<file path="src/rtl/control_unit_pkg.sv">
// Shared encodings for the 16-bit CPU control path.
// Opcodes, ALU select/operation codes and the controller state enum.
package cpu_control_pkg;

   localparam logic [3:0] OP_RTYPE = 4'b0000;
   localparam logic [3:0] OP_ADDI  = 4'b0101;
   localparam logic [3:0] OP_ADDUI = 4'b0110;
   localparam logic [3:0] OP_SUBI  = 4'b1001;
   localparam logic [3:0] OP_CMPI  = 4'b1011;

   localparam logic [3:0] EXT_ADD  = 4'b0101;
   localparam logic [3:0] EXT_ADDU = 4'b0110;
   localparam logic [3:0] EXT_SUB  = 4'b1001;
   localparam logic [3:0] EXT_CMP  = 4'b1011;

   localparam logic [1:0] ALU_A_PC       = 2'b00;
   localparam logic [1:0] ALU_A_SOURCE   = 2'b01;
   localparam logic [1:0] ALU_A_IMM_SEXT = 2'b10;
   localparam logic [1:0] ALU_A_IMM_ZEXT = 2'b11;

   localparam logic ALU_B_DEST = 1'b0;
   localparam logic ALU_B_ONE  = 1'b1;

   localparam logic [1:0] ALU_ADD      = 2'b00;
   localparam logic [1:0] ALU_SUBTRACT = 2'b01;
   localparam logic [1:0] ALU_COMPARE  = 2'b10;

   typedef enum logic [2:0] {
      FETCH,
      DECODE,
      EXECUTE,
      WRITEBACK,
      HALT
   } state_t;

endpackage

</file>
<file path="src/rtl/control_unit_if.sv">
// Controller <-> datapath bundle: latched instruction in,
// selects and write enables out.
interface control_unit_if;

   logic [15:0] instruction;
   logic [1:0]  alu_a_select;
   logic        alu_b_select;
   logic [1:0]  alu_operation;
   logic        program_counter_write_enable;
   logic        status_write_enable;
   logic        instruction_write_enable;
   logic        register_write_enable;

   modport master (
      input  instruction,
      output alu_a_select,
      output alu_b_select,
      output alu_operation,
      output program_counter_write_enable,
      output status_write_enable,
      output instruction_write_enable,
      output register_write_enable
   );

   modport slave (
      output instruction,
      input  alu_a_select,
      input  alu_b_select,
      input  alu_operation,
      input  program_counter_write_enable,
      input  status_write_enable,
      input  instruction_write_enable,
      input  register_write_enable
   );

endinterface

</file>
<file path="src/rtl/control_unit_classifier.sv">
// Combinational decode of the instruction word into the
// attributes the controller sequences on.
module instruction_classifier
   import cpu_control_pkg::*;
(
   input  logic [15:0] instruction,
   output logic        valid,
   output logic        is_immediate,
   output logic        is_zero_extended,
   output logic        is_compare,
   output logic [1:0]  alu_operation
);

   logic [3:0] opcode;
   logic [3:0] opext;
   logic       unused_fields;

   assign opcode        = instruction[15:12];
   assign opext         = instruction[7:4];
   assign unused_fields = ^{instruction[11:8], instruction[3:0]};

   always_comb begin
      valid            = 1'b0;
      is_immediate     = 1'b0;
      is_zero_extended = 1'b0;
      is_compare       = 1'b0;
      alu_operation    = ALU_ADD;
      unique case (opcode)
         OP_RTYPE: begin
            unique case (opext)
               EXT_ADD, EXT_ADDU: valid = 1'b1;
               EXT_SUB: begin
                  valid         = 1'b1;
                  alu_operation = ALU_SUBTRACT;
               end
               EXT_CMP: begin
                  valid         = 1'b1;
                  is_compare    = 1'b1;
                  alu_operation = ALU_COMPARE;
               end
               default: valid = 1'b0;
            endcase
         end
         OP_ADDI: begin
            valid        = 1'b1;
            is_immediate = 1'b1;
         end
         OP_ADDUI: begin
            valid            = 1'b1;
            is_immediate     = 1'b1;
            is_zero_extended = 1'b1;
         end
         OP_SUBI: begin
            valid         = 1'b1;
            is_immediate  = 1'b1;
            alu_operation = ALU_SUBTRACT;
         end
         OP_CMPI: begin
            valid         = 1'b1;
            is_immediate  = 1'b1;
            is_compare    = 1'b1;
            alu_operation = ALU_COMPARE;
         end
         default: valid = 1'b0;
      endcase
   end

endmodule

</file>
<file path="src/rtl/control_unit.sv">
// Multicycle controller FSM with retired-instruction counter.
// Define CONTROL_UNIT_ILLEGAL_TRAP_EN to halt on illegal encodings.
module control_unit
   import cpu_control_pkg::*;
#(
   parameter int COUNT_WIDTH = 16
) (
   input  logic                   clock,
   input  logic                   reset,
   control_unit_if.master         bus,
   output logic [COUNT_WIDTH-1:0] retired_count
`ifdef CONTROL_UNIT_ILLEGAL_TRAP_EN
   ,
   output logic                   halted
`endif
);

   state_t     state;
   state_t     state_next;
   logic       retire;
   logic       valid;
   logic       is_immediate;
   logic       is_zero_extended;
   logic       is_compare;
   logic [1:0] class_operation;
   logic [1:0] execute_a;

   instruction_classifier classifier (
      .instruction      (bus.instruction),
      .valid            (valid),
      .is_immediate     (is_immediate),
      .is_zero_extended (is_zero_extended),
      .is_compare       (is_compare),
      .alu_operation    (class_operation)
   );

   assign execute_a = !is_immediate    ? ALU_A_SOURCE   :
                      is_zero_extended ? ALU_A_IMM_ZEXT :
                                         ALU_A_IMM_SEXT;

   always_ff @(posedge clock) begin
      if (!reset) begin
         state         <= FETCH;
         retired_count <= '0;
      end else begin
         state <= state_next;
         if (retire)
            retired_count <= retired_count + COUNT_WIDTH'(1);
      end
   end

   always_comb begin
      state_next                       = state;
      retire                           = 1'b0;
      bus.alu_a_select                 = ALU_A_PC;
      bus.alu_b_select                 = ALU_B_ONE;
      bus.alu_operation                = ALU_ADD;
      bus.program_counter_write_enable = 1'b0;
      bus.status_write_enable          = 1'b0;
      bus.instruction_write_enable     = 1'b0;
      bus.register_write_enable        = 1'b0;
      unique case (state)
         FETCH: begin
            bus.instruction_write_enable     = 1'b1;
            bus.program_counter_write_enable = 1'b1;
            state_next                       = DECODE;
         end
         DECODE: begin
            if (valid) begin
               state_next = EXECUTE;
            end else begin
               state_next = FETCH;
               retire     = 1'b1;
`ifdef CONTROL_UNIT_ILLEGAL_TRAP_EN
               // all-zero word stays a NOP even when trapping
               if (bus.instruction != 16'h0000) begin
                  state_next = HALT;
                  retire     = 1'b0;
               end
`endif
            end
         end
         EXECUTE: begin
            bus.alu_a_select        = execute_a;
            bus.alu_b_select        = ALU_B_DEST;
            bus.alu_operation       = class_operation;
            bus.status_write_enable = 1'b1;
            if (is_compare) begin
               state_next = FETCH;
               retire     = 1'b1;
            end else begin
               state_next = WRITEBACK;
            end
         end
         WRITEBACK: begin
            bus.alu_a_select          = execute_a;
            bus.alu_b_select          = ALU_B_DEST;
            bus.alu_operation         = class_operation;
            bus.register_write_enable = 1'b1;
            state_next                = FETCH;
            retire                    = 1'b1;
         end
         HALT: state_next = HALT;
         default: state_next = FETCH;
      endcase
      if (!reset) begin
         bus.alu_a_select                 = ALU_A_PC;
         bus.alu_b_select                 = ALU_B_DEST;
         bus.alu_operation                = ALU_ADD;
         bus.program_counter_write_enable = 1'b0;
         bus.status_write_enable          = 1'b0;
         bus.instruction_write_enable     = 1'b0;
         bus.register_write_enable        = 1'b0;
      end
   end

`ifdef CONTROL_UNIT_ILLEGAL_TRAP_EN
   assign halted = reset && (state == HALT);
`endif

endmodule

</file>
<file path="src/flat_wrapper.sv">
// flat-port wrapper written by rule: the top's interface ports become plain ports
module control_unit_flat import cpu_control_pkg::*;
#(
   parameter int COUNT_WIDTH = 16
)
  (clock, reset, retired_count, bus_instruction, bus_alu_a_select, bus_alu_b_select, bus_alu_operation, bus_program_counter_write_enable, bus_status_write_enable, bus_instruction_write_enable, bus_register_write_enable);
  control_unit_if bus_i ();
  input  logic clock;
  input  logic reset;
  output logic [COUNT_WIDTH-1:0] retired_count;
  input wire logic [$bits(bus_i.instruction)-1:0] bus_instruction;
  output wire logic [$bits(bus_i.alu_a_select)-1:0] bus_alu_a_select;
  output wire logic [$bits(bus_i.alu_b_select)-1:0] bus_alu_b_select;
  output wire logic [$bits(bus_i.alu_operation)-1:0] bus_alu_operation;
  output wire logic [$bits(bus_i.program_counter_write_enable)-1:0] bus_program_counter_write_enable;
  output wire logic [$bits(bus_i.status_write_enable)-1:0] bus_status_write_enable;
  output wire logic [$bits(bus_i.instruction_write_enable)-1:0] bus_instruction_write_enable;
  output wire logic [$bits(bus_i.register_write_enable)-1:0] bus_register_write_enable;
  assign bus_i.instruction = bus_instruction;
  assign bus_alu_a_select = bus_i.alu_a_select;
  assign bus_alu_b_select = bus_i.alu_b_select;
  assign bus_alu_operation = bus_i.alu_operation;
  assign bus_program_counter_write_enable = bus_i.program_counter_write_enable;
  assign bus_status_write_enable = bus_i.status_write_enable;
  assign bus_instruction_write_enable = bus_i.instruction_write_enable;
  assign bus_register_write_enable = bus_i.register_write_enable;
  control_unit #(.COUNT_WIDTH(COUNT_WIDTH)) u_core (.clock(clock), .reset(reset), .bus(bus_i), .retired_count(retired_count));
endmodule
</file>
<file path="config.mk">
export PLATFORM = asap7
export DESIGN_NAME = control_unit_flat
export DESIGN_NICKNAME = d
export VERILOG_FILES = /design/src/rtl/control_unit_pkg.sv /design/src/rtl/control_unit_if.sv /design/src/rtl/control_unit_classifier.sv /design/src/rtl/control_unit.sv /design/src/flat_wrapper.sv
export SDC_FILE = /design/constraint.sdc
export NUM_CORES = 1
export LEC_CHECK = 0
export BUFFER_PORTS_ARGS = -buffer_cell BUFx2_ASAP7_75t_R
export CORE_MARGIN = 1.5
export CORE_UTILIZATION = 30
export CORNER = BC
export DETAILED_ROUTE_END_ITERATION = 8
export PLACE_DENSITY_LB_ADDON = 0.15
export SYNTH_ARGS = -nofsm -noshare
export SYNTH_HDL_FRONTEND = slang
export SYNTH_SLANG_ARGS = --single-unit
export TNS_END_PERCENT = 5
</file>
<file path="constraint.sdc">
# times in ps, capacitances in fF
create_clock -name clock -period 330 [get_ports clock]
set_clock_uncertainty 5 [all_clocks]
set_input_delay 99 -clock clock [delete_from_list [all_inputs] [get_ports clock]]
set_output_delay 99 -clock clock [all_outputs]
set_load 10 [all_outputs]
</file>
== Word level (Yosys, flattened, before mapping) ==
Cells that the tools add are included.
Word-level totals
  register bits: 19
  input port bits: 18
  output and inout bits: 25
Operators by class
  equality and inequality tests: 12
  multiplexer cells: 28
  reduce and logical (&&, ||, !) cells: 5
  add/sub/neg operators: 1
Operators by type and width (number)
  $add 16x1->16 const B: 1
  $eq 4x3->1 const B: 4
  $eq 4x4->1 const B: 4
  $mux 1: 15
  $mux 2: 7
  $pmux 3 s4: 1
  $reduce_or 4->1: 2
  $eq 3x2->1 const B: 2
  $pmux 2 s3: 1
  $logic_not 4->1: 1
  $pmux 1 s2: 2
  $pmux 2 s2: 1
  $eq 3x1->1 const B: 1
  $eq 3x3->1 const B: 1
  $logic_not 3->1: 1
  $pmux 1 s3: 1
  $reduce_or 2->1: 1

== Logic depth before layout (Yosys ltp) ==
Gate-level depths: netlist (run 1).
  depth in word-level cells: 6
  gate-level depth with buffers: 8
  depth with buffers taken out: 6

== Hierarchy ==
From an unflattened synthesis (run 1), not the netlist that was laid out.
Unflattened totals
  cells, all modules: 135
  area total of the unflattened synthesis: 16.563 µm²
Modules (own cells, without submodules)
  control_unit: cells each 113, sequential area each 5.540 µm², instances 1, area an instance 13.982 µm²
  instruction_classifier: cells each 22, sequential area each 0.000 µm², instances 1, area an instance 2.581 µm²

== Worst setup path before layout (run 1) ==
Ideal clock, no wire load.
  path kind: input to output
  start: in bus_instruction[14]
  end: out bus_alu_operation[1]
  required time: 226.0 ps
  stages on the path: 4
  slack: 3.8 ps
  arrival: 222.2 ps
  cell sequence: BUFx6f > OR4x1 > OR5x1 > AOI21x1
On the way
  cells in the longest elaborated chain, start to end: 4
Ends and longest elaborated chain
  start: declaration: line flat_wrapper.sv:11  | input wire logic [$bits(bus_i.instruction)-1:0] bus_instruction;
  $eq 4x4->1 / $logic_not 4->1 (equally long branches): line control_unit_classifier.sv:28  | unique case (opcode)
  $pmux 2 s3 *: line control_unit_classifier.sv:28
  $mux 2 *: line control_unit.sv:62  | unique case (state)
  $mux 2 *: line control_unit.sv:106  | if (!reset) begin
  end: declaration: line flat_wrapper.sv:14  | output wire logic [$bits(bus_i.alu_operation)-1:0] bus_alu_operation;
Every way passes the cells marked *; elsewhere a longest branch is shown, timed or not.

== Final worst setup path (run 1) ==
  start: in bus_instruction[13]
  end: out bus_alu_operation[1]
The elaborated chain is that of the path after synthesis.

==> results by stage, run 1 <==
Run status:
- The flow ran to the end, and the final reports show no timing, DRC or antenna violations.

Drt:
- After detailed routing, the number of remaining DRC violations is 0.
- The average wire per standard cell is 1.50 um.
- The remaining antenna violation count is 0.
- The initial DRC count is 28.
- Using the TritonRoute via totals, the vias-per-cell ratio works out to 5.74.
- Summed over all nets, wire length on M4 after detailed routing comes to 31 um.
- The routed design has 370 um of wire.
- The detailed router placed 1418 vias in this run.
- Summed over all nets, wire length on M3 after detailed routing comes to 177 um.
- In the final routing, the length of wire on M2 measures 150 um.
- The pre-antenna-repair detailed-routing pass consisted of 2 iterations.

Worst setup path:
- The maximum fanout along the worst path is 3.
- The critical path class is primary input to primary output.
- The arrival time at the worst endpoint is 220 ps.
- The critical path goes through BUFx2 > OR4x1 > OR5x1 > AOI21x1 > BUFx2.
- The family with the most delay on the worst path is simple AND/OR/NAND/NOR gates.
- For the worst setup path, the data required time is 226 ps.
- The most frequent cell on the critical path is BUFx2_ASAP7_75t_R.
- The largest individual stage delay along the critical path comes from the cell OR5x1_ASAP7_75t_R.
- The element type at the critical path start is a primary input.
- The type of destination of the critical path is a primary output.
- The critical path contains buffers and inverters numbering 2 combined.
- The delay of the slowest critical-path stage is 42 ps.

GRT:
- The largest net degree at the start of global routing is 21.
- The first global-routing pass estimated 608 um of wire.
- The total congestion overflow is 0.
- The global-route usage over all layers is 4.10%.
- The number of global-route vias before repair came to 1395.

Place:
- The detailed-placement wirelength estimate is 300 um.
- Routability-driven placement finished with a final weighted congestion of 0.500.
- The worst setup slack after placement is 5.24 ps.
- During placement, the flow inserted port buffers numbering 34.
- The post-placement cell count is 243.

Synthesis:
- Synthesis produced 152 cells.
- The number of warnings reported in the yosys synthesis log is 1.
- For this run, the leading register cell type out of synthesis is DFFHQNx1_ASAP7_75t_R.
- For this run, asynchronously set or reset flops after synthesis account for 0%.
- The net count after synthesis is 170.
- Summing the sequential cell areas from Yosys gives 31.0% of the chip area.
- In this run the cell area of the synthesized design comes to 17.9 um2.
- Sorting the synthesized cells by area gives the leading types as DFFHQNx1_ASAP7_75t_R (31%), INVx1_ASAP7_75t_R (6.9%), OAI21x1_ASAP7_75t_R (6.5%), OR3x1_ASAP7_75t_R (6.4%), OA211x2_ASAP7_75t_R (5.2%).
- The top cell type by total area after synthesis is DFFHQNx1_ASAP7_75t_R.
- Each instance of the synthesized netlist takes up on average 0.118 um2.
- The synthesized design contains 19 register bits.
- The commonest cells after synthesis are INVx1_ASAP7_75t_R (28), DFFHQNx1_ASAP7_75t_R (19), OR3x1_ASAP7_75t_R (13), OAI21x1_ASAP7_75t_R (10).
- INVx1_ASAP7_75t_R is the most common cell in the netlist.
- The number of unique standard cell types used by synthesis is 29.
- The share of the synthesized area in the top cell type is 31.0%.

Clock tree:
- The number of buffers inserted by post-CTS setup repair is 0.
- The CTS buffer count is 3.
- The count of cells resized by post-cts repair is 0.
- The clock latency at the later pin of the worst-skew pair is 34 ps.
- In this run the number of H-tree levels came out at 1.
- The clock passes through at most 2 buffers.
- Clock-pin slew was measured on the worst setup and hold paths at 25 ps.
- The number of hold-repair buffers added at the cts stage is 0.
- The clock sink count is 19.
- TritonCTS built the clock tree.
- CTS placed an instance of BUFx2_ASAP7_75t_R at the clock tree root.

Floorplan:
- The number of primary I/O pins is 43.
- The floorplan has 28 rows.
- The floorplan die area is 115 um2.
- For this configuration, the core starts out at a cell density of 30.8%.
- Measured along the y axis, the die boundary spans 10.7 um.
- The core box area is 58.0 um2.
- From left edge to right edge, the die measures 10.7 um.

Timing:
- The slack of the critical path is 5.85 ps.
- Measured against its own limit, the worst slew margin works out to 84.3%.
- Dividing the final minimum period by the clock period gives 98.2%.
- The number of max-slew violations in the final report is 0.
- The highest clock rate is 3080 MHz.
- After layout, the minimum clock period comes to 324 ps.
- In the final timing run, aggregate negative setup slack is 0 ps.
- The final hold violation count is 0.
- Setup violations remaining at the end of the flow were counted as 0.
- Setup repair after global routing left no endpoint under its margin.
- At the pin with the least slew margin, the transition time is 50.4 ps.

Pwr:
- Summed over all cells, the static leakage comes to 13.6 nW.
- In this run the power density over the cells is 8080 mW/mm2.
- VDD sags by at most 1300 uV.

Cells and area:
- The number of nets in the layout is 210.
- The share of post-route cells with drive strength above 1 is 40.8%.
- For this run, the number of standard cells in the final layout without fillers is 247.
- 0 antenna diodes ended up in the layout.
- The relative area change from synthesis to final layout is 25.3%.

Flow run:
- The max-cap check violation count is 0.

Worst hold path:
- The worst hold path belongs to the class flop to flop.
[final timing paths]
kind | start | endpoint | slack [ps] | cells past startpoint
worst max-delay path | bus_instruction[13] | bus_alu_operation[1] | 6 | 5
worst min register to register | u_core.retired_count[13]$_SDFFE_PN0P_ | u_core.retired_count[13]$_SDFFE_PN0P_ | 35 | 1
worst max register to register | u_core.retired_count[3]$_SDFFE_PN0P_ | u_core.retired_count[15]$_SDFFE_PN0P_ | 82 | 6
worst min-delay path | u_core.retired_count[13]$_SDFFE_PN0P_ | u_core.retired_count[13]$_SDFFE_PN0P_ | 35 | 1
[cell usage in the layout (no fill, tap or decap)]
| master | instances |
|---|---|
| OAI21x1_ASAP7_75t_R | 10 |
| BUFx3_ASAP7_75t_R | 9 |
| OR2x2_ASAP7_75t_R | 6 |
| XOR2x2_ASAP7_75t_R | 1 |
| OA31x2_ASAP7_75t_R | 1 |
| NOR3x1_ASAP7_75t_R | 1 |
| OA211x2_ASAP7_75t_R | 8 |
| OR4x1_ASAP7_75t_R | 7 |
| AOI21x1_ASAP7_75t_R | 5 |
| OA22x2_ASAP7_75t_R | 1 |
| XNOR2x2_ASAP7_75t_R | 2 |
| DFFHQNx1_ASAP7_75t_R | 19 |
| AO32x1_ASAP7_75t_R | 1 |
| OA33x2_ASAP7_75t_R | 2 |
| AND3x1_ASAP7_75t_R | 8 |
| AO21x1_ASAP7_75t_R | 4 |
| OR5x1_ASAP7_75t_R | 2 |
| AND2x2_ASAP7_75t_R | 5 |
| AND4x1_ASAP7_75t_R | 3 |
| INVx1_ASAP7_75t_R | 28 |
| AO31x2_ASAP7_75t_R | 2 |
| NOR2x1_ASAP7_75t_R | 6 |
| BUFx2_ASAP7_75t_R | 38 |
| OAI22x1_ASAP7_75t_R | 1 |
| OR3x1_ASAP7_75t_R | 13 |
| OA21x2_ASAP7_75t_R | 1 |
| AO21x2_ASAP7_75t_R | 1 |
| BUFx6f_ASAP7_75t_R | 1 |
| NAND2x1_ASAP7_75t_R | 5 |
[flip-flops by register name (all words and copies together), names as in the netlist]
register,count
u_core.state,3
u_core.retired_count,16
[layout make-up]
class                           instances  area [um2]
Fill cell                             302        35.6
Multi-Input combinational cell         96        10.3
Sequential cell                        19        5.54
Timing Repair Buffer                   44        3.41
Tap cell                               56        1.63
Inverter                               28        1.22
Clock buffer                            4       0.292
[per-stage QoR]
step / total power, mW / hold WS (ps) / instance area, um2 / utilization [%]
2_1_floorplan: 0.131 / 31.7 / 17.9 / -
3_3_place_gp: 0.140 / 34.2 / 22.1 / 38.1
3_5_place_dp: 0.141 / 34.6 / 22.1 / 38.1
4_1_cts: 0.182 / 35.2 / 22.4 / 38.6
5_1_grt: 0.186 / 37.7 / 22.4 / 38.6
6_report: 0.181 / 35.1 / 22.4 / 38.6
[routing by layer]
metal	part of all wire (%)	track usage, %	up-vias
M7	0	0	-
M6	0	0	0
M5	2.7	1.26	0
M4	8.4	1.79	16
M3	48	8.18	69
M2	41	8.66	731
M1	-	-	602
[power breakdown]
group          switching (mW)  internal [mW]  leakage (nW)  total (mW)
clock                  0.0278         0.0163         0.174      0.0441
combinational          0.0270         0.0186          10.3      0.0457
sequential            0.00259         0.0884          3.12      0.0910
total                  0.0575          0.123          13.6       0.181
[logic make-up after synthesis]
kind of cell | Yosys count | synth area share (%)
and+or+nand+nor | 56 | 29.0
DFF | 19 | 31.0
buffers and inverters | 37 | 11.4
AOI/OAI and AO/OA | 37 | 25.9
xor gates and xnor gates | 3 | 2.69
Power figures use the tool's default switching activity.
==> inputs of run 2 (changes only) <==
--- a/config.mk
+++ b/config.mk
@@ -5,6 +5,7 @@
 export SDC_FILE = /design/constraint.sdc
 export NUM_CORES = 1
 export LEC_CHECK = 0
+export ABC_AREA = 1
 export BUFFER_PORTS_ARGS = -buffer_cell BUFx2_ASAP7_75t_R
 export CORE_MARGIN = 1.5
 export CORE_UTILIZATION = 30
==> results by stage, run 2 <==
Drt:
- The number of DRC violations after detailed routing is 0 (unchanged).
- The length of the first detailed-routing pass in iterations is 3 (+1).
- The routed length on M4 came to 26 um (-16%).
- The wire length on M2 came to 188 um (+25%).
- The routed length on M3 is 181 um (+2.3%).
- The average wire per standard cell was 1.40 um (-6.7%).
- The remaining antenna violation count came to 0 (unchanged).
- The via count was 1558 (+9.9%).
- The number of vias per cell came to 5.16 (-10%).
- The initial DRC count was 33 (+18%).
- The final wirelength came to 422 um (+14%).

Cells and area:
- The number of antenna diodes is 0 (unchanged).
- The relative area change from synthesis to final layout is 19.0%.
- The number of cells in the finished layout apart from fillers came to 302 (+22%).
- The largest registers in the layout are u_core.retired_count x16, u_core.state x3.
- The number of nets in the layout is 257 (+22%).
- u_core.retired_count holds more flip-flops than any other register.
- The most common cell after layout, fill and taps aside is NOR2x1_ASAP7_75t_R.
- The final instance area was 28.3 um2 (+26%).
- The number of flip-flops under the largest register name came to 16 (unchanged).
- The share of post-route cells with drive strength above 1 is 34.0% (-6.8 points).
- In the layout the commonest cells are NOR2x1_ASAP7_75t_R (38), BUFx2_ASAP7_75t_R (37), NAND2x1_ASAP7_75t_R (27).

Pwr:
- The standby leakage power is 16.7 nW (+23%).
- The cell area power density is 9530 mW/mm2 (+18%).
- The peak ir drop on the vdd network is 2870 uV (+120%).

Timing:
- The total negative setup slack is 0 ps (unchanged).
- The part of the cycle the worst path needs was 96.8% (-1.4 points).
- The final number of setup-violating endpoints was 0 (unchanged).
- The minimum clock period after layout was 320 ps (-4.57 ps).
- The number of max-slew violations in the final report was 0 (unchanged).
- Setup repair after global routing left no endpoint under its margin.
- The worst relative slew slack is 75.0% (-9.2 points).
- The final hold violation count is 0 (unchanged).
- The highest clock rate is 3130 MHz (+1.4%).
- The actual transition at the worst max-transition pin is 79.9 ps (+29.5 ps).

Synthesis:
- The count of state elements after synthesis is 19 (unchanged).
- The mean post-synth cell area came to 0.119 um2 (+1.2%).
- The cell with the most instances after synthesis is NOR2x1_ASAP7_75t_R.
- The post-synthesis instance total was 200 (+32%).
- The sequential element share of the synthesized area came to 23.3% (-7.7 points).
- The share of the synthesized area in the top cell type is 23.3% (-7.7 points).
- The commonest cells after synthesis are NOR2x1_ASAP7_75t_R (39), NAND2x1_ASAP7_75t_R (27), INVx1_ASAP7_75t_R (26), OAI21x1_ASAP7_75t_R (21), DFFHQNx1_ASAP7_75t_R (19).
- DFFHQNx1_ASAP7_75t_R takes more of the synthesized area than any other cell.
- The number of unique standard cell types used by synthesis came to 26 (-10%).
- The post-synth design cell area is 23.8 um2 (+33%).
- By area the synthesized netlist is led by DFFHQNx1_ASAP7_75t_R (23%), NOR2x1_ASAP7_75t_R (14%), OAI21x1_ASAP7_75t_R (10%), NAND2x1_ASAP7_75t_R (9.9%), XOR2x2_ASAP7_75t_R (9.4%).
- The number of warnings reported in the yosys synthesis log is 1 (unchanged).
- The primary flip-flop cell chosen by synthesis mapping is DFFHQNx1_ASAP7_75t_R.
- The net count after synthesis is 218 (+28%).
- The post-synthesis async set-or-reset flop share is 0% (unchanged).

Clock tree:
- The clock latency at the later pin of the worst-skew pair is 35 ps (about the same).
- The tree is rooted in a BUFx2_ASAP7_75t_R.
- The count of cells resized by post-cts repair is 0 (unchanged).
- The number of buffers inserted by post-CTS setup repair is 0 (unchanged).
- The clock sink count was 19 (unchanged).
- The maximum clock insertion buffer count came to 2 (unchanged).
- The CTS buffer count came to 3 (unchanged).
- The number of hold-repair buffers added at the cts stage came to 0 (unchanged).
- TritonCTS built the clock tree.
- The number of levels in the clock H-tree came to 1 (unchanged).
- The clock-pin slew reported for the worst setup and hold paths after clock tree synthesis is 28 ps (+3 ps).

GRT:
- The first-pass GRT wire length was 705 um (+16%).
- The total congestion overflow is 0 (unchanged).
- The largest net degree at the start of global routing is 16 (-24%).
- After global routing, the most crowded layer is M2.
- The M4 layer usage reported by global route came to 1.58% (-0.21 points).
- The global-route usage over all layers came to 3.90% (-0.20 points).
- The number of global-route vias before repair is 1584 (+14%).
- The routing usage on M3 is 7.21% (-0.97 points).
- The M2 global-route usage is 8.85% (+0.20 points).

Worst setup path:
- The critical path class is primary input to primary output.
- Among all stages on the critical path, the largest delay is contributed by BUFx2_ASAP7_75t_R.
- The maximum fanout along the worst path is 6 (+3).
- The element type at the critical path start is a primary input.
- STA classifies the critical path endpoint as a primary output.
- In this design, the critical path's most frequently occurring cell is BUFx2_ASAP7_75t_R.
- The delay of the slowest critical-path stage is 26 ps (-16 ps).
- The endpoint required time on the critical path came to 226 ps (about the same).
- The signal on the critical path passes through BUFx2 > NOR2x2 > NAND2x2 > OR3x1 > OA21x2 > NOR2x1 > BUFx2.
- The arrival time at the worst endpoint is 216 ps (-5 ps).

Place:
- The routability-driven placement congestion ratio is 0.485 (-3.1%).
- The cell area after placement is 27.8 um2 (+26%).
- The number of input and output port buffers inserted is 34 (unchanged).
- The post-placement cell count came to 298 (+23%).
- The detailed-placement wirelength estimate came to 354 um (+18%).

Floorplan:
- The overall die width is 11.9 um (+11%).
- The initial standard-cell utilization of the core is 31.1% (+0.27 points).
- The floorplan die area is 142 um2 (+23%).
- The die outline height came to 11.9 um (+11%).
- The number of primary I/O pins is 43 (unchanged).
- The total number of placement rows came to 32 (+14%).
- The core box area came to 76.5 um2 (+32%).

Worst hold path:
- The worst hold path class is flop to flop.

Run status:
- The flow ran to the end, and the final reports show no timing, DRC or antenna violations.

Flow run:
- The max-cap check violation count is 0 (unchanged).
==> run 2: cell count changes after synthesis, sizes merged, moves of 6 or more <==
| cell | delta |
|---|---|
| XOR2 | +13 |
| NOR2 | +40 |
| OA211 | -8 |
| OR4 | -6 |
| AOI21 | +7 |
| NAND2 | +23 |
| OAI21 | +11 |
| NAND3 | +6 |
| OR3 | -12 |
| AND3 | -7 |
| OR2 | -6 |
==> run 2: metal layers <==
| layer | part of all wire [%] | vias up |
|---|---|---|
| M6 | 0 | 0 |
| M7 | 0 | - |
| M4 | 6.2 | 22 |
| M2 | 45 | 796 |
| M1 | - | 692 |
| M5 | 6.2 | 0 |
| M3 | 43 | 48 |
==> run 2: final cells by class <==
cell class              count  area (um2)
clock buffers               4       0.452
fillers                   421        48.2
inverters                  30        1.37
multi-input cells         145        16.1
flip-flops and latches     19        5.54
well taps                  64        1.87
repair buffers             40        3.00
==> run 2: cell families (layout without fill, tap and decap cells) <==
group / count (synthesis) / after routing / synth area share, %
simple gates: 92 / 92 / 39.1
flops: 19 / 19 / 23.3
compound gates: 38 / 38 / 18.1
buf+inv: 36 / 74 / 9.38
xor+xnor: 15 / 15 / 10.1
==> run 2: power breakdown <==
part	switching, mW	internal, mW	total [mW]
clock network	0.0302	0.0328	0.0630
registers	0.00659	0.0958	0.102
logic	0.0703	0.0340	0.104
==> run 2: critical path, delay by kind of cell <==
family / cells / cell delay, ps
buffers and inverters: 2 / 43
AND/OR/NAND/NOR: 4 / 54
AO/OA/AOI/OAI: 1 / 16
==> run 2: worst paths after layout <==
check | from | to | slack (ps) | cells past startpoint
hold reg to reg | u_core.state[1]$_SDFF_PN0_ | u_core.state[2]$_SDFF_PN0_ | 37 | 1
setup reg to reg | u_core.retired_count[0]$_SDFFE_PN0P_ | u_core.retired_count[13]$_SDFFE_PN0P_ | 122 | 7
setup / recovery | bus_instruction[15] | bus_alu_operation[0] | 10 | 7
hold / removal | u_core.state[1]$_SDFF_PN0_ | u_core.state[2]$_SDFF_PN0_ | 37 | 1
==> run 2: stage by stage <==
stage / setup slack [ps] / power [mW] / hold WS (ps) / util, %
4_1_cts: 9.56 / 0.273 / 36.8 / 37.0
2_1_floorplan: 11.0 / 0.197 / 38.4 / -
5_1_grt: 4.77 / 0.279 / 38.5 / 37.0
3_5_place_dp: 9.54 / 0.212 / 40.1 / 36.4
6_report: 10.4 / 0.270 / 36.6 / 37.0
3_3_place_gp: 9.88 / 0.211 / 39.6 / 36.4
==> inputs of run 3 (changes only) <==
--- a/config.mk
+++ b/config.mk
@@ -6,11 +6,11 @@
 export NUM_CORES = 1
 export LEC_CHECK = 0
 export ABC_AREA = 1
-export BUFFER_PORTS_ARGS = -buffer_cell BUFx2_ASAP7_75t_R
 export CORE_MARGIN = 1.5
 export CORE_UTILIZATION = 30
 export CORNER = BC
 export DETAILED_ROUTE_END_ITERATION = 8
+export DONT_BUFFER_PORTS = 1
 export PLACE_DENSITY_LB_ADDON = 0.15
 export SYNTH_ARGS = -nofsm -noshare
 export SYNTH_HDL_FRONTEND = slang
==> results by stage, run 3 (same netlist as run 2, synthesis figures left out) <==
Floorplan:
- The overall die width came to 11.9 um (unchanged).
- The floorplan die area came to 142 um2 (unchanged).
- The number of primary I/O pins is 43 (unchanged).
- The core box area was 76.5 um2 (unchanged).
- The initial standard-cell utilization of the core is 31.1% (unchanged).
- The total number of placement rows is 32 (unchanged).
- The die outline height is 11.9 um (unchanged).

Timing:
- Setup repair after global routing left no endpoint under its margin.
- The number of max-slew violations in the final report was 0 (unchanged).
- The highest clock rate is 3230 MHz (+3.3%).
- The total negative setup slack is 0 ps (unchanged).
- The part of the cycle the worst path needs is 93.7% (-3.1 points).
- The minimum clock period after layout is 309 ps (-10.3 ps).
- The worst relative slew slack came to 69.1% (-5.9 points).
- The final number of setup-violating endpoints was 0 (unchanged).
- The actual transition at the worst max-transition pin is 98.8 ps (+18.9 ps).
- The final hold violation count is 0 (unchanged).

Clock tree:
- The maximum clock insertion buffer count is 2 (unchanged).
- The number of buffers inserted by post-CTS setup repair was 0 (unchanged).
- The CTS buffer count came to 3 (unchanged).
- The clock latency at the later pin of the worst-skew pair is 34 ps (about the same).
- The clock sink count was 19 (unchanged).
- The number of hold-repair buffers added at the cts stage is 0 (unchanged).
- The clock-pin slew reported for the worst setup and hold paths after clock tree synthesis is 24 ps (-4 ps).
- The cell sitting at the root of the clock tree is a BUFx2_ASAP7_75t_R.
- TritonCTS built the clock tree.
- The count of cells resized by post-cts repair came to 0 (unchanged).
- The number of levels in the clock H-tree is 1 (unchanged).

Drt:
- The number of DRC violations after detailed routing is 0 (unchanged).
- The via count is 1440 (-7.6%).
- The final wirelength is 428 um (+1.4%).
- The number of vias per cell came to 5.41 (+4.9%).
- The remaining antenna violation count is 0 (unchanged).
- The initial DRC count came to 31 (-6.1%).
- The length of the first detailed-routing pass in iterations is 2 (-1).
- The average wire per standard cell is 1.61 um (+15%).

Cells and area:
- The total area of multi-input combinational cells is 16.1 um2 (unchanged).
- The library cell used most frequently in the layout, excluding fill and tap cells, is NOR2x1_ASAP7_75t_R.
- The relative area change from synthesis to final layout is 7.17%.
- The number of nets in the layout is 221 (-14%).
- In the final layout, the registers with the most flip-flops are u_core.retired_count x16, u_core.state x3.
- The sequential standard cell area is 5.54 um2 (unchanged).
- The number of cells in the finished layout apart from fillers came to 266 (-12%).
- In the layout the commonest cells are NOR2x1_ASAP7_75t_R (38), NAND2x1_ASAP7_75t_R (27), INVx1_ASAP7_75t_R (26).
- The number of fill cells in the layout came to 405 (-3.8%).
- Ranked by flip-flop count, first place goes to u_core.retired_count.
- The share of post-route cells with drive strength above 1 is 22.3% (-12 points).
- The number of antenna diodes is 0 (unchanged).
- The number of flip-flops under the largest register name is 16 (unchanged).

Worst setup path:
- The arrival time at the worst endpoint is 205 ps (-10 ps).
- The type of destination of the critical path is a primary output.
- STA classifies the critical path startpoint as a primary input.
- The critical path class is primary input to primary output.
- The endpoint required time on the critical path is 226 ps (about the same).
- The number of cells traversed by the worst register-to-register path is 6 (-1).
- The maximum fanout along the worst path is 4 (-2).

Flow run:
- The max-cap check violation count is 0 (unchanged).

Run status:
- The flow ran to the end, and the final reports show no timing, DRC or antenna violations.

Place:
- The routability-driven placement congestion ratio was 0.492 (+1.6%).
- The number of input and output port buffers inserted is 0 (-100%).
- The detailed-placement wirelength estimate was 349 um (-1.6%).
- The post-placement cell count is 262 (-12%).

Pwr:
- The peak ir drop on the vdd network was 2280 uV (-21%).
- The standby leakage power is 14.4 nW (-14%).
- The cell area power density is 9320 mW/mm2 (-2.2%).
- The total power draw is 0.238 mW (-12%).

GRT:
- The largest net degree at the start of global routing came to 16 (unchanged).
- The total congestion overflow is 0 (unchanged).
- The first-pass GRT wire length was 698 um (-0.99%).
- The global-route usage over all layers was 3.91% (+0.010 points).
- The number of global-route vias before repair is 1467 (-7.4%).

Worst hold path:
- The number of stages on the worst hold path is 1 (unchanged).
- The path class of the tightest hold or removal check is flop to flop.
run 3: cell count changes in the layout (fill, tap and decap cells not counted):
cell                change
BUFx12_ASAP7_75t_R      -1
BUFx2_ASAP7_75t_R      -33
BUFx3_ASAP7_75t_R       -2
run 3: worst paths after layout:
path	from	to	slack [ps]
max	bus_instruction[14]	bus_alu_a_select[1]	21
min	u_core.state[1]$_SDFF_PN0_	u_core.state[2]$_SDFF_PN0_	42
max reg2reg	u_core.state[0]$_SDFF_PN0_	u_core.retired_count[15]$_SDFFE_PN0P_	101
min reg2reg	u_core.state[1]$_SDFF_PN0_	u_core.state[2]$_SDFF_PN0_	42
run 3: layout make-up:
cell class | instances | share of cell area (%)
clock buffer | 4 | 1.14
multi-input combinational | 145 | 63.0
inverter | 30 | 5.38
timing repair buffer | 4 | 1.37
sequential | 19 | 21.7
tap | 64 | 7.32
run 3: power breakdown:
part	leakage (nW)	switching [mW]	internal, mW
sequential	3.10	0.00661	0.0957
clock	0.174	0.0286	0.0163
combinational	11.1	0.0644	0.0260
run 3: per-stage QoR:
step | hold slack [ps] | worst slack [ps] | instance area (um2) | util, %
final | 41.5 | 20.7 | 25.5 | 33.3
after global routing | 43.7 | 15.2 | 25.5 | 33.3
after CTS | 41.2 | 21.0 | 25.5 | 33.3
after detailed placement | 40.1 | 21.1 | 25.2 | 32.9
after global placement | 39.6 | 21.3 | 25.2 | 32.9
after floorplan | 38.4 | 11.0 | 23.8 | -
run 3: layer usage:
metal  track usage, %  wire length (um)  vias to the layer above  part of all wire [%]
M4               1.76                31                       26                   7.2
M2               8.45               175                      744                    41
M1                  -                 -                      620                     -
M3               7.45               189                       50                    44
M7                  0                 0                        -                     0
M5               1.42                32                        0                   7.5
M6                  0                 0                        0                     0
run 3: critical path, cell delays in order:
cell and delay [ps]:
INVx1_ASAP7_75t_R 9, NAND3x1_ASAP7_75t_R 14, NAND3x1_ASAP7_75t_R 26, INVx1_ASAP7_75t_R 18, NOR2x1_ASAP7_75t_R 36
